**src/rtl/bastim_ch4.sv**
```systemverilog
// bastim_ch4: 4-channel prescaled auto-reload timer on a zero-wait APB slave (pready tied 1, no backpressure).
// Reads are combinational; writes, counting and flag updates take effect at the clock edge. BASTIM_DIR_EN adds per-channel down-count.
module bastim_ch4 #(
  parameter int CNT_W = 16,
  parameter int PSC_W = 16
) (
  input  logic        module_clk,
  input  logic        module_rst,
  input  logic        psel,
  input  logic        penable,
  input  logic        pwrite,
  input  logic [11:0] paddr,
  input  logic [31:0] pwdata,
  output logic [31:0] prdata,
  output logic        pready,
  output logic        pslverr,
  output logic [3:0]  bastim_int_line
);
  localparam int NCH = 4;

  logic [3:0]       ctrl_en, ctrl_os, inten, flag, down;
  logic [PSC_W-1:0] psc     [NCH];
  logic [PSC_W-1:0] psc_cnt [NCH];
  logic [CNT_W-1:0] arr     [NCH];
  logic [CNT_W-1:0] cnt     [NCH];

  logic [9:0]     word;
  logic           wr, mapped, sel_ctrl, sel_inten, sel_sts;
  logic [NCH-1:0] sel_psc, sel_arr, sel_cnt, tick, wrap, hit;
  logic [31:0]    rd_dat;
  logic           unused_bits;

`ifdef BASTIM_DIR_EN
  logic [3:0] ctrl_dir;
  assign down = ctrl_dir;
`else
  assign down = 4'd0;
`endif

  assign word        = paddr[11:2];
  assign wr          = psel & penable & pwrite;
  assign unused_bits = ^{paddr[1:0], pwdata};

  always_comb begin
    sel_ctrl  = (word == 10'd0);
    sel_inten = (word == 10'd1);
    sel_sts   = (word == 10'd2);
    for (int n = 0; n < NCH; n++) begin
      sel_psc[n] = (word == 10'(4 + 4 * n));
      sel_arr[n] = (word == 10'(5 + 4 * n));
      sel_cnt[n] = (word == 10'(6 + 4 * n));
    end
    mapped = sel_ctrl | sel_inten | sel_sts | (|sel_psc) | (|sel_arr) | (|sel_cnt);
  end

  always_comb begin
    rd_dat = '0;
    if (sel_ctrl)  rd_dat = {20'd0, down, ctrl_os, ctrl_en};
    if (sel_inten) rd_dat = {28'd0, inten};
    if (sel_sts)   rd_dat = {28'd0, flag};
    for (int n = 0; n < NCH; n++) begin
      if (sel_psc[n]) rd_dat = 32'(psc[n]);
      if (sel_arr[n]) rd_dat = 32'(arr[n]);
      if (sel_cnt[n]) rd_dat = 32'(cnt[n]);
    end
  end

  assign prdata          = (psel & ~pwrite) ? rd_dat : 32'd0;
  assign pready          = 1'b1;
  assign pslverr         = psel & penable & ~mapped;
  assign bastim_int_line = flag & inten;

  // Terminal test uses >= so lowering ARR below CNT reloads on the next tick instead of wrapping.
  // A CNT write in the same cycle suppresses the reload and its flag.
  always_comb begin
    for (int n = 0; n < NCH; n++) begin
      tick[n] = ctrl_en[n] & (psc_cnt[n] == psc[n]);
      wrap[n] = down[n] ? (cnt[n] == '0) : (cnt[n] >= arr[n]);
      hit[n]  = tick[n] & wrap[n] & ~(wr & sel_cnt[n]);
    end
  end

  always_ff @(posedge module_clk) begin
    if (module_rst) begin
      ctrl_en <= '0;
      ctrl_os <= '0;
      inten   <= '0;
      flag    <= '0;
`ifdef BASTIM_DIR_EN
      ctrl_dir <= '0;
`endif
      for (int n = 0; n < NCH; n++) begin
        psc[n]     <= '0;
        psc_cnt[n] <= '0;
        arr[n]     <= '0;
        cnt[n]     <= '0;
      end
    end else begin
      if (wr & sel_ctrl) begin
        ctrl_en <= pwdata[3:0];
        ctrl_os <= pwdata[7:4];
`ifdef BASTIM_DIR_EN
        ctrl_dir <= pwdata[11:8];
`endif
      end else begin
        ctrl_en <= ctrl_en & ~(hit & ctrl_os);
      end
      if (wr & sel_inten) inten <= pwdata[3:0];
      // Set has priority over a same-cycle W1C.
      flag <= (flag & ~({4{wr & sel_sts}} & pwdata[3:0])) | hit;
      for (int n = 0; n < NCH; n++) begin
        if (wr & sel_psc[n]) psc[n] <= pwdata[PSC_W-1:0];
        if (wr & sel_arr[n]) arr[n] <= pwdata[CNT_W-1:0];
        if (wr & sel_cnt[n]) begin
          cnt[n]     <= '0;
          psc_cnt[n] <= '0;
        end else if (ctrl_en[n]) begin
          if (tick[n]) begin
            psc_cnt[n] <= '0;
            if (wrap[n]) cnt[n] <= down[n] ? arr[n] : '0;
            else         cnt[n] <= down[n] ? cnt[n] - CNT_W'(1) : cnt[n] + CNT_W'(1);
          end else begin
            psc_cnt[n] <= psc_cnt[n] + PSC_W'(1);
          end
        end
      end
    end
  end
endmodule

```
**config.mk**
```make
export PLATFORM = ihp-sg13g2
export DESIGN_NAME = bastim_ch4
export DESIGN_NICKNAME = d
export VERILOG_FILES = /design/src/rtl/bastim_ch4.sv
export SDC_FILE = /design/constraint.sdc
export NUM_CORES = 1
export LEC_CHECK = 0
export BUFFER_PORTS_ARGS = -buffer_cell sg13g2_buf_2
export CAP_MARGIN = 20
export CORE_MARGIN = 25
export CORE_UTILIZATION = 27
export DETAILED_ROUTE_END_ITERATION = 8
export GPL_TIMING_DRIVEN = 0
export MAX_ROUTING_LAYER = Metal4
export SYNTH_ARGS = -nofsm -noshare
export SYNTH_HDL_FRONTEND = slang
export SYNTH_SLANG_ARGS = --single-unit
```
**constraint.sdc**
```tcl
create_clock -name module_clk -period 1.9 [get_ports module_clk]
set_clock_uncertainty 0.05 [all_clocks]
set_input_delay 0.38 -clock module_clk [delete_from_list [all_inputs] [get_ports module_clk]]
set_output_delay 0.38 -clock module_clk [all_outputs]
set_load 0.005 [all_outputs]
```
# Word level (Yosys, flattened, before mapping)

Memory sizes are Yosys's and may differ from the RTL's.
Index checks and enable logic that the tools add are counted.

Register bits: 16
Memory bits (writable): 256
Input bits: 49
Output and inout bits: 38
Word-level logic and storage cells: 299
Memories: 4

Add/subtract/negate cells: 8
Order comparisons: 4
Equal/unequal tests: 18
Muxes and demuxes: 175
Bitwise gates (word level): 82
Reduce and logical (&&, ||, !) cells: 4

Memories:

| name    | words | bits a word | read ports | clocked after Yosys merged registers in | write ports | RTL line | text |
|---|---|---|---|---|---|---|---|
| arr     | 4     | 16          | 4          | 0                                       | 4           | 24       | `logic [CNT_W-1:0] arr [NCH];` |
| cnt     | 4     | 16          | 4          | 0                                       | 4           | 25       | `logic [CNT_W-1:0] cnt [NCH];` |
| psc     | 4     | 16          | 4          | 0                                       | 4           | 22       | `logic [PSC_W-1:0] psc [NCH];` |
| psc_cnt | 4     | 16          | 4          | 0                                       | 4           | 23       | `logic [PSC_W-1:0] psc_cnt [NCH];` |

Operators by type and width:

| kind                                                                   | number |
|---|---|
| 16-bit two-way mux                                                     | 32 |
| 32-bit two-way mux                                                     | 15 |
| 16-bit by 1-bit adder with 16-bit output, second input constant        | 8 |
| 1-bit two-way mux                                                      | 126 |
| 16-bit equality test                                                   | 4 |
| 16-bit greater-or-equal comparator                                     | 4 |
| 10-bit by 4-bit equality test with 1-bit output, second input constant | 6 |
| 1-bit OR                                                               | 37 |
| 1-bit bitwise AND                                                      | 31 |
| 10-bit by 3-bit equality test with 1-bit output, second input constant | 3 |
| 10-bit by 5-bit equality test with 1-bit output, second input constant | 3 |
| 4-bit bitwise AND                                                      | 5 |
| 4-bit OR reduction                                                     | 3 |
| 10-bit by 1-bit equality test with 1-bit output, second input constant | 1 |
| 10-bit by 2-bit equality test with 1-bit output, second input constant | 1 |
| 10-bit zero test                                                       | 1 |
| 8-bit two-way mux                                                      | 1 |
| 4-bit NOT                                                              | 2 |
| 1-bit NOT                                                              | 6 |
| 4-bit two-way mux                                                      | 1 |
| 4-bit OR                                                               | 1 |

# Longest topological paths before layout

Gate-level depths: netlist (run 1).

Word-level depth: 17
Mapped depth: 13
Gate-level depth less buffers: 8

# Least setup slack after synthesis (run 1)

No wires, ideal clock.

Path kind: in2out
Start point: input port paddr[8]
End point: output port prdata[14]
Data arrival time: 1.395 ns
Required time: 1.470 ns
Path slack: 0.075 ns
Stages on the path: 9
Cells stage by stage: nor4_2 > nand3b_1 > buf_2 > nor2_1 > buf_1 > buf_1 > a22oi_1 > and4_1 > a21oi_1

Longest elaborated chain between the ends: 15

RTL lines:

| item                                            | RTL line | text |
|---|---|---|
| from (decl)                                     | 12       | `input logic [11:0] paddr,` |
| 10-bit by 2-bit equality test with 1-bit output | 47       | `sel_sts = (word == 10'd2);` |
| 32-bit two-way mux                              | 60       | `if (sel_sts) rd_dat = {28'd0, flag};` |
| 32-bit two-way mux                              | 62       | `if (sel_psc[n]) rd_dat = 32'(psc[n]);` |
| 32-bit two-way mux                              | 63       | `if (sel_arr[n]) rd_dat = 32'(arr[n]);` |
| 32-bit two-way mux                              | 64       | `if (sel_cnt[n]) rd_dat = 32'(cnt[n]);` |
| 32-bit two-way mux                              | 62       |  |
| 32-bit two-way mux                              | 63       |  |
| 32-bit two-way mux                              | 64       |  |
| 32-bit two-way mux                              | 62       |  |
| 32-bit two-way mux                              | 63       |  |
| 32-bit two-way mux                              | 64       |  |
| 32-bit two-way mux                              | 62       |  |
| 32-bit two-way mux                              | 63       |  |
| 32-bit two-way mux *                            | 64       |  |
| 32-bit two-way mux *                            | 68       | `assign prdata = (psel & ~pwrite) ? rd_dat : 32'd0;` |
| to (decl)                                       | 14       | `output logic [31:0] prdata,` |

Every way passes the cells marked *; elsewhere a longest branch is shown, timed or not.

# Worst setup path in the final report (run 1)

Start point: input port paddr[3]
End point: output port prdata[11]

Same word-level chain as after synthesis.

==> results.txt, run 1 <==
outcome -> finished with violations
violated checks -> setup timing
synth warn -> 1
global placer's final weighted congestion -> 0.663
area grow syn2layout -> 25.9%
worst hold stages -> 2
CORE AREA -> 0.111 mm^2
Worst path most repeated cell -> buf_16
Crit-path slowest cell -> nand4_1
CP max FO -> 5
Iter 0 DRT Violations -> 1,097
Syn Inst Count -> 1,960
DRC violations left -> 0
die area -> 0.148 mm^2
Synth Area per Inst -> 15.4 um^2
final slew viol count -> 0
per-cell routed wire length -> 32.0 um
Layout Nets -> 2,552
grt total ovfl -> 0
mapped cell area -> 0.0302 mm^2
Metal2 wire length -> 37.7 mm
root buf cell -> buf_16
largest area contributor in the netlist -> dfrbpq_1
initial antenna violation count -> 1
most common cell in the netlist -> dfrbpq_1
register area share after synthesis -> 0.442
critical path capture point type -> primary output
Int Power -> 11,800 uW
Reg2Reg Launch Point -> psc_cnt[0][0]
Via density -> 6.06
Clk pwr share -> 0.401
First-pass DRT Iterations -> 5
grt Metal2 use -> 0.154
worst min path class -> flip-flop to flip-flop
CP Launch Type -> primary input
ANT nets after route -> 0
Die Ht -> 384 um
peak supply drop -> 0.0151 V
Most Crowded Layer GR -> Metal2
Yosys cell types -> 34
CTS tree -> done
RSZ-0062 raised after global routing -> true
Core Rows -> 88
Top FF cell, synth -> dfrbpq_1
CTS Sinks -> 272
routed via count -> 15.2k
critical path type -> primary input to primary output
first-pass GRT wire length -> 115 mm
Metal3 usage -> 0.118
sw frac -> 0.163
CTS buffer count -> 43
worst slew pin tran -> 460 ps
number of global-route vias before repair -> 14.8k
largest net degree at the start of global routing -> 9
Final min period -> 2340 ps
worst-path cell chain -> buf_16, nor2b_2, nand2_2, buf_8, buf_16, nor2_2, buf_16, a221oi_1, nand4_1, a221oi_1, a21oi_2, buf_2
port buffer count -> 32
total design power -> 14,100 uW
worst hold margin -> 239 ps
Slew HR -> 0.816
top post-synthesis cells by area -> dfrbpq_1 44%, xnor2_1 4.8%, buf_1 4.5%
leakage -> 4.78 uW
synthesized flop and latch total -> 272
Crit path largest cell delay -> 360 ps
# Taps -> 0
Sw Pwr -> 2290 uW
DP HPWL -> 61.9 mm
Comb pwr share -> 0.045
max-fanout violation count -> 0
Critical path origin -> paddr[3]
share of layout cells above drive strength 1 -> 0.140
WL Metal3 -> 37.9 mm
Total Routed Length -> 80.3 mm
Worst Min Path Start -> cnt[0][15]
Fin. Hold Viols -> 0
Metal4 Use GR -> 0.00490
Die W -> 384 um
Clock Path Buffers -> 3
Power Dens Cells -> 370 mW/mm^2
Critical Path Stages -> 12
Starting Density -> 0.272
most frequent cells after synthesis -> 272 x dfrbpq_1, 189 x buf_1, 147 x nand2_1
period utilization -> 1.23
final setup violation count -> 24
cell family with most CP delay -> compound AO/OA/AOI/OAI gates
htree depth -> 3
reg2reg path depth -> 12
routed wl Metal4 -> 4.75 mm
Worst-path clk slew -> 20 ps
GRT Total Usage -> 0.0943
maxcap violations -> 0
max frequency -> 427 MHz
Yosys top cell area share -> 0.442
Buf/Inv on CP -> 5
setup slack after layout -> -442 ps
Worst Path Arrival -> 1910 ps
Seq pwr share -> 0.555
clock latency on the worst-skew pair -> 270 ps
I/O Pins -> 87
Worst Path Required -> 1470 ps
worst min-delay path, stage by stage (launching register included):
cell and delay [ps]:
dfrbpq_1 180, a21oi_1 50, a21oi_1 30
layout make-up:
class	instances	area, um^2
plain buffers	259	2560
clock buffers	49	2220
multi-input cells	1328	14500
fillers	7153	73000
inverters	80	437
diodes	1	5.44
repair buffers	230	2830
flip-flops and latches	272	13300
tie cells	289	2100
per-stage QoR:
stage / utilization / setup slack, ps / instances / setup TNS, ps / instance area [um^2]
after floorplan: - / 74.8 / 2247 / 0 / 32300
after global placement: 0.293 / -737 / 2279 / -23570 / 32500
after detailed placement: 0.298 / -1080 / 2359 / -109010 / 33100
after CTS: 0.333 / -440 / 2463 / -5390 / 37000
after global routing: 0.342 / -531 / 2508 / -8250 / 38000
final: 0.342 / -442 / 2508 / -5660 / 38000
power groups by stage:
| stage | combinational [uW] | clock, uW | sequential, uW |
|---|---|---|---|
| 2_1_floorplan | 309 | 0 | 7860 |
| 6_report | 627 | 5630 | 7800 |
| 4_1_cts | 552 | 5650 | 7800 |
| 3_3_place_gp | 475 | 0 | 7860 |
| 5_1_grt | 679 | 5850 | 7800 |
| 3_5_place_dp | 510 | 0 | 7860 |
logic make-up (layout without fill, tap and decap cells):
logic type                after synthesis  after routing  share of synthesized area
DFF                                   272            272                      0.442
muxes                                  73             73                     0.0439
and+or+nand+nor                       770            770                      0.233
xor gates and xnor gates              170            170                     0.0818
other                                   2            290                   0.000481
AOI/OAI and AO/OA                     315            315                      0.108
buffers and inverters                 358            618                     0.0907
cells in the final DEF, fill, tap and decap left out, types with 7 or more instances in the layout:
master | netlist | layout
o21ai_1 | 123 | 123
tielo | 1 | 16
buf_8 | 2 | 34
buf_16 | 0 | 71
mux2_1 | 73 | 73
buf_4 | 17 | 33
nor4_2 | 4 | 10
tiehi | 1 | 273
a22oi_1 | 69 | 69
and3_1 | 13 | 13
and4_1 | 28 | 26
a21oi_2 | 0 | 14
nor2_1 | 144 | 122
nand2_1 | 147 | 122
buf_2 | 70 | 115
a21oi_1 | 65 | 51
nor2_2 | 2 | 24
a221oi_1 | 45 | 45
xor2_1 | 71 | 71
buf_1 | 189 | 285
nand3b_1 | 32 | 32
nor4_1 | 19 | 13
or2_1 | 7 | 7
nor3_2 | 4 | 14
dfrbpq_1 | 272 | 266
nand2_2 | 0 | 25
inv_1 | 80 | 79
a21o_1 | 13 | 13
nand4_1 | 59 | 59
nor3_1 | 66 | 56
xnor2_1 | 99 | 99
nand3_1 | 44 | 44
nor2b_1 | 99 | 98
and2_1 | 26 | 26
nand2b_1 | 70 | 69
state kept, by name, summed over array words and instances, names as in the netlist:
signal	count
inten	4
flag	4
ctrl_os	4
psc	64
ctrl_en	4
psc_cnt	64
arr	64
cnt	64
final timing paths:
| path | slack, ps | endpoint |
|---|---|---|
| max | -440 | prdata[11] |
| min | 240 | cnt[0][15] |
| max reg2reg | 30 | cnt[0][9] |
| min reg2reg | 240 | cnt[0][15] |
repair_timing:
item | in CTS | in global routing
gates resized for setup | 184 | 101
hold buffers | 0 | 0
setup endpoints to repair | 169 | 158
setup buffers | 60 | 60
gates cloned | 0 | 0
pin swaps | 66 | 74
metal layers:
layer | vias up | share of wire
Metal1 | 7607 | -
Metal2 | 7024 | 0.47
Metal3 | 572 | 0.47
Metal4 | 0 | 0.059
Metal5 | - | 0
Note: power is estimated with default switching activity, not from simulation.
==> inputs of run 2 (changes only) <==
--- a/config.mk
+++ b/config.mk
@@ -7,7 +7,7 @@
 export LEC_CHECK = 0
 export BUFFER_PORTS_ARGS = -buffer_cell sg13g2_buf_2
 export CAP_MARGIN = 20
-export CORE_MARGIN = 25
+export CORE_MARGIN = 20
 export CORE_UTILIZATION = 27
 export DETAILED_ROUTE_END_ITERATION = 8
 export GPL_TIMING_DRIVEN = 0
==> constraint.sdc (replaced) <==
create_clock -name module_clk -period 2 [get_ports module_clk]
set_clock_uncertainty 0.05 [all_clocks]
set_input_delay 0.4 -clock module_clk [delete_from_list [all_inputs] [get_ports module_clk]]
set_output_delay 0.4 -clock module_clk [all_outputs]
set_load 0.005 [all_outputs]
==> run 2 against run 1 <==
Net effect: clock power decreased by 5.0%; sequential share of layout area increased by 0.74 points; critical path depth increased by 1; sequential power decreased by 5.0%; largest cell class unchanged; register-to-register slack improved by 20 ps; clock-buffer cell count unchanged; final cell count decreased by 1.6%; the flow still finishes with violations (setup timing); first-iteration DRC count decreased by 7.7%; global-route usage increased by 0.47 points; via count decreased by 1.4%.
==> results.txt, run 2 (synthesis gave the netlist of run 1 again) <==
leakage -> 4.75 uW (-0.69%)
outcome -> finished with violations
Fin. Hold Viols -> 0 (unchanged)
Seq pwr share -> 0.556 (about the same)
Reg2Reg Launch Point -> psc_cnt[2][12]
antenna cells -> 0 (-1)
GRT Total Usage -> 0.0990 (+0.00467)
max-fanout violation count -> 0 (unchanged)
period utilization -> 1.27
Total Routed Length -> 79.3 mm (-1.3%)
Layout Nets -> 2,513 (-1.5%)
Worst-path clk slew -> 20 ps (about the same)
CORE AREA -> 0.110 mm^2 (-0.99%)
Clock Path Buffers -> 3 (unchanged)
Multi-input gate area -> 0.0143 mm^2 (-1.1%)
routed via count -> 15.0k (-1.4%)
FF-to-FF setup slack -> 50 ps (+20 ps)
share of layout cells above drive strength 1 -> 0.121 (-0.0189)
global placer's final weighted congestion -> 0.620 (-6.5%)
Final min period -> 2540 ps
Comb pwr share -> 0.042 (-0.003)
ANT nets after route -> 0 (unchanged)
clock latency on the worst-skew pair -> 270 ps (about the same)
Reg area -> 0.0133 mm^2 (about the same)
final core utilization -> 0.338 (-0.00401)
Crit-path slowest cell -> nand4_1
CP Launch Type -> primary input
setup slack after layout -> -541 ps (-99.2 ps)
initial antenna violation count -> 0 (-1)
Starting Density -> 0.275 (+0.00273)
violated checks -> setup timing
critical path capture point type -> primary output
I/O Pins -> 87 (unchanged)
grt total ovfl -> 0 (unchanged)
number of global-route vias before repair -> 14.7k (-0.70%)
die area -> 0.140 mm^2 (-5.1%)
Crit path largest cell delay -> 380 ps (+20 ps)
Core Rows -> 87 (-1.1%)
Power Dens Cells -> 359 mW/mm^2 (-3.2%)
htree depth -> 3 (unchanged)
Critical path origin -> paddr[3]
Slew HR -> 0.822 (+0.00595)
worst min path class -> flip-flop to flip-flop
Iter 0 DRT Violations -> 1,012 (-7.7%)
Die Ht -> 374 um (-2.6%)
peak supply drop -> 0.00457 V (-70%)
maxcap violations -> 0 (unchanged)
area grow syn2layout -> 23.2%
largest net degree at the start of global routing -> 9 (unchanged)
Worst Path Arrival -> 2090 ps (+180 ps)
DP HPWL -> 61.6 mm (-0.34%)
CTS buffer count -> 43 (unchanged)
port buffer count -> 32 (unchanged)
sw frac -> 0.163 (-0.000257)
max frequency -> 394 MHz
first-pass GRT wire length -> 113 mm (-1.4%)
root buf cell -> buf_16
critical path type -> primary input to primary output
Clk pwr share -> 0.402 (about the same)
final slew viol count -> 0 (unchanged)
worst slew pin tran -> 445 ps (-14.9 ps)
RSZ-0062 raised after global routing -> true
CP max FO -> 7 (+2)
Worst Min Path Start -> cnt[0][15]
Int Power -> 11,200 uW (-5.2%)
Via density -> 6.08 (+0.23%)
CTS Sinks -> 272 (unchanged)
Metal2 wire length -> 36.8 mm (-2.2%)
commonest non-fill, non-tap cell in the layout -> tiehi
DRC violations left -> 0 (unchanged)
WL Metal3 -> 37.6 mm (-0.86%)
most frequent cells in the layout -> 273 x tiehi, 272 x dfrbpq_1, 260 x buf_1
Die W -> 374 um (-2.6%)
routed wl Metal4 -> 4.86 mm (+2.4%)
First-pass DRT Iterations -> 5 (unchanged)
final setup violation count -> 17 (-29%)
Worst Path Required -> 1550 ps (+80 ps)
# Taps -> 0 (unchanged)
CTS tree -> done
per-cell routed wire length -> 32.1 um (+0.30%)
Sw Pwr -> 2170 uW (-5.4%)
Fill cells -> 7,110 (-0.60%)
pre-CTS setup slack -> -1090 ps (-15.7 ps)
worst-path cell chain -> buf_16, nor2b_2, nand2_2, buf_8, buf_1, buf_16, nor2_2, buf_1, a221oi_1, nand4_1, a221oi_1, a21oi_2, buf_2
run 2: cell types whose count changed in the layout (fill, tap and decap cells not counted), sizes merged:
cell / before / now
buf: 538 / 499
antennanp: 1 / 0
run 2: cell type report:
type	instances	area share
sequential	272	0.359
inverter	80	0.0119
buffer	267	0.0658
multi-input combinational	1328	0.385
timing repair buffer	183	0.0621
clock buffer	49	0.0598
tie	289	0.0564
run 2: repair_timing:
item,4_1_cts,5_1_grt
setup buffers,42,32
gates cloned,0,0
gates resized for setup,157,53
pin swaps,54,45
endpoints found under the setup margin,95,130
hold buffers,0,0
run 2: worst max-delay path: cells and delay by family:
| kind | cells | cell delay, ps |
|---|---|---|
| and+or+nand+nor | 4 | 570 |
| AOI/OAI and AO/OA | 3 | 590 |
| buffers and inverters | 6 | 530 |
run 2: metrics by stage:
| stage | power (uW) | setup TNS (ps) | hold slack, ps | std cells | area [um^2] |
|---|---|---|---|---|---|
| 2_1_floorplan | 7760 | 0 | 211 | 2247 | 32300 |
| 3_3_place_gp | 7920 | -13310 | 223 | 2279 | 32500 |
| 3_5_place_dp | 7950 | -76610 | 234 | 2359 | 33100 |
| 4_1_cts | 13300 | -5810 | 241 | 2444 | 36700 |
| 5_1_grt | 13600 | -7920 | 256 | 2468 | 37200 |
| 6_report | 13300 | -5650 | 244 | 2468 | 37200 |
run 2: worst paths after layout:
check,endpoint,cells past startpoint
setup / recovery,prdata[9],13
hold / removal,cnt[0][15],2
setup reg to reg,cnt[2][10],12
hold reg to reg,cnt[0][15],2
run 2: metal layers:
metal,share of wire,vias to the layer above,global-route usage
Metal3,0.47,602,0.124
Metal4,0.061,0,0.00482
Metal2,0.46,6879,0.162
Metal5,0,-,-
Metal1,-,7514,-
run 2: power groups by stage:
| stage | registers (uW) | logic, uW | clock network [uW] |
|---|---|---|---|
| finish | 7410 | 558 | 5350 |
| global route | 7410 | 609 | 5540 |
| CTS | 7410 | 523 | 5350 |
| detailed placement | 7470 | 482 | 0 |
| global placement | 7470 | 448 | 0 |
| floorplan | 7470 | 294 | 0 |
==> inputs of run 3 (changes only) <==
--- a/config.mk
+++ b/config.mk
@@ -8,7 +8,7 @@
 export BUFFER_PORTS_ARGS = -buffer_cell sg13g2_buf_2
 export CAP_MARGIN = 20
 export CORE_MARGIN = 20
-export CORE_UTILIZATION = 27
+export CORE_UTILIZATION = 30
 export DETAILED_ROUTE_END_ITERATION = 8
 export GPL_TIMING_DRIVEN = 0
 export MAX_ROUTING_LAYER = Metal4
==> run 3 against run 2 <==
Net effect: the flow still finishes with violations (setup timing); fmax fell by 0.56%; wire length fell by 0.61%; sequential power barely moved; via count rose by 0.27%; final cell count rose by 0.97%; combinational power rose by 6.3%; setup slack got worse by 14 ps; die area fell by 9.0%; critical endpoint is now prdata[11]; largest power group unchanged; highest routed layer unchanged.
==> results.txt, run 3 (synthesis gave the netlist of run 1 again) <==
outcome -> finished with violations
violated checks -> setup timing
CORE AREA -> 0.0994 mm^2 (-9.5%)
CP Launch Type -> primary input
per-cell routed wire length -> 31.6 um (-1.6%)
CTS buffer count -> 43 (unchanged)
period utilization -> 1.28 (+0.00717)
max-fanout violation count -> 0 (unchanged)
fin cells -> 2,492 (+0.97%)
maxcap violations -> 0 (unchanged)
ANT nets after route -> 0 (unchanged)
port buffer count -> 32 (unchanged)
Worst Path Required -> 1550 ps (about the same)
worst min path class -> flip-flop to flip-flop
CTS Sinks -> 272 (unchanged)
clock latency on the worst-skew pair -> 270 ps (about the same)
Clock Path Buffers -> 3 (unchanged)
first-pass GRT wire length -> 113 mm (-0.20%)
DRC violations left -> 0 (unchanged)
commonest non-fill, non-tap cell in the layout -> buf_1
leakage -> 4.07 uW (-14%)
# Taps -> 0 (unchanged)
final setup violation count -> 18 (+1)
cts hold-fix bufs -> 0 (unchanged)
share of layout cells above drive strength 1 -> 0.123 (+0.00164)
Iter 0 DRT Violations -> 1,008 (-0.40%)
most frequent cells in the layout -> 282 x buf_1, 273 x tiehi, 271 x dfrbpq_1
worst-path cell chain -> buf_16, nor2b_2, nand2_2, buf_8, nor2_2, buf_8, a221oi_1, nand4_1, a221oi_1, a21oi_2, buf_2
Via density -> 6.03 (-0.70%)
Crit path largest cell delay -> 440 ps (+60 ps)
final slew viol count -> 0 (unchanged)
Crit-path slowest cell -> nand4_1
area grow syn2layout -> 23.7%
final instance area -> 0.0373 mm^2 (+0.45%)
peak supply drop -> 0.00883 V (+93%)
critical path capture point type -> primary output
Fin. Hold Viols -> 0 (unchanged)
Worst Path Arrival -> 2110 ps (+20 ps)
die area -> 0.128 mm^2 (-9.0%)
Placed Instance Area -> 0.0331 mm^2 (unchanged)
global placer's final weighted congestion -> 0.626 (+1.0%)
largest net degree at the start of global routing -> 9 (unchanged)
Core Rows -> 83 (-4.6%)
DP HPWL -> 60.4 mm (-2.0%)
Final min period -> 2560 ps (+14.3 ps)
grt total ovfl -> 0 (unchanged)
CP max FO -> 4 (-3)
routed via count -> 15.0k (+0.27%)
worst slew pin tran -> 508 ps (+62.3 ps)
number of global-route vias before repair -> 14.8k (+1.0%)
Layout Nets -> 2,537 (+0.96%)
Starting Density -> 0.304 (+0.0289)
Power Dens Cells -> 358 mW/mm^2 (-0.24%)
cell total after placement -> 2,359 (unchanged)
antenna cells -> 0 (unchanged)
setup slack after layout -> -556 ps (-14.3 ps)
Total Routed Length -> 78.8 mm (-0.61%)
GRT Total Usage -> 0.109 (+0.00971)
RSZ-0062 raised after global routing -> true
Slew HR -> 0.798 (-0.0248)
I/O Pins -> 87 (unchanged)
Die W -> 357 um (-4.6%)
root buf cell -> buf_16
max frequency -> 391 MHz (-0.56%)
initial antenna violation count -> 0 (unchanged)
Worst-path clk slew -> 20 ps (about the same)
Die Ht -> 357 um (-4.6%)
First-pass DRT Iterations -> 5 (unchanged)
htree depth -> 3 (unchanged)
critical path type -> primary input to primary output
CTS tree -> done
run 3: layer usage:
| metal | GRT usage | up-vias | wire (um) |
|---|---|---|---|
| Metal5 | - | - | 0 |
| Metal1 | - | 7591 | - |
| Metal3 | 0.142 | 569 | 39200 |
| Metal4 | 0.00190 | 0 | 4390 |
| Metal2 | 0.173 | 6875 | 35200 |
run 3: worst paths after layout:
kind	startpoint	end	slack (ps)	depth (start not counted)
max	paddr[3]	prdata[11]	-560	11
min	cnt[0][15]	cnt[0][15]	240	2
max reg2reg	cnt[3][8]	cnt[3][15]	140	13
min reg2reg	cnt[0][15]	cnt[0][15]	240	2
run 3: final cells by class:
cell class / count / area, um^2
Fill cell: 6327 / 62100
Inverter: 80 / 435
Timing Repair Buffer: 207 / 2380
Buffer: 267 / 2490
Clock buffer: 49 / 2220
Multi-Input combinational cell: 1328 / 14400
Sequential cell: 272 / 13300
Tie cell: 289 / 2100
run 3: critical path, delay by kind of cell:
family          cells  cell delay [ps]
compound gates      3              760
simple gates        4              610
buf+inv             4              340
run 3: power breakdown:
part / internal [uW] / total (uW) / switching (uW)
Clock: 3560 / 5350 / 1780
Sequential: 7400 / 7410 / 6.17
Combinational: 209 / 593 / 383
Total: 11200 / 13400 / 2170
run 3: through the flow:
step	total power, uW	worst slack (ps)	TNS, ps	utilization	hold WS, ps
after floorplan	7760	135	0	-	211
after global placement	7920	-866	-18410	0.327	225
after detailed placement	7950	-1140	-85670	0.333	227
after CTS	13300	-583	-6840	0.369	235
after global routing	13600	-627	-9360	0.376	257
final	13400	-556	-6990	0.376	238
run 3: repair_timing:
action / CTS / global route
pin swaps: 49 / 47
resized for setup: 144 / 68
setup buffers: 53 / 53
endpoints found under the setup margin: 100 / 97
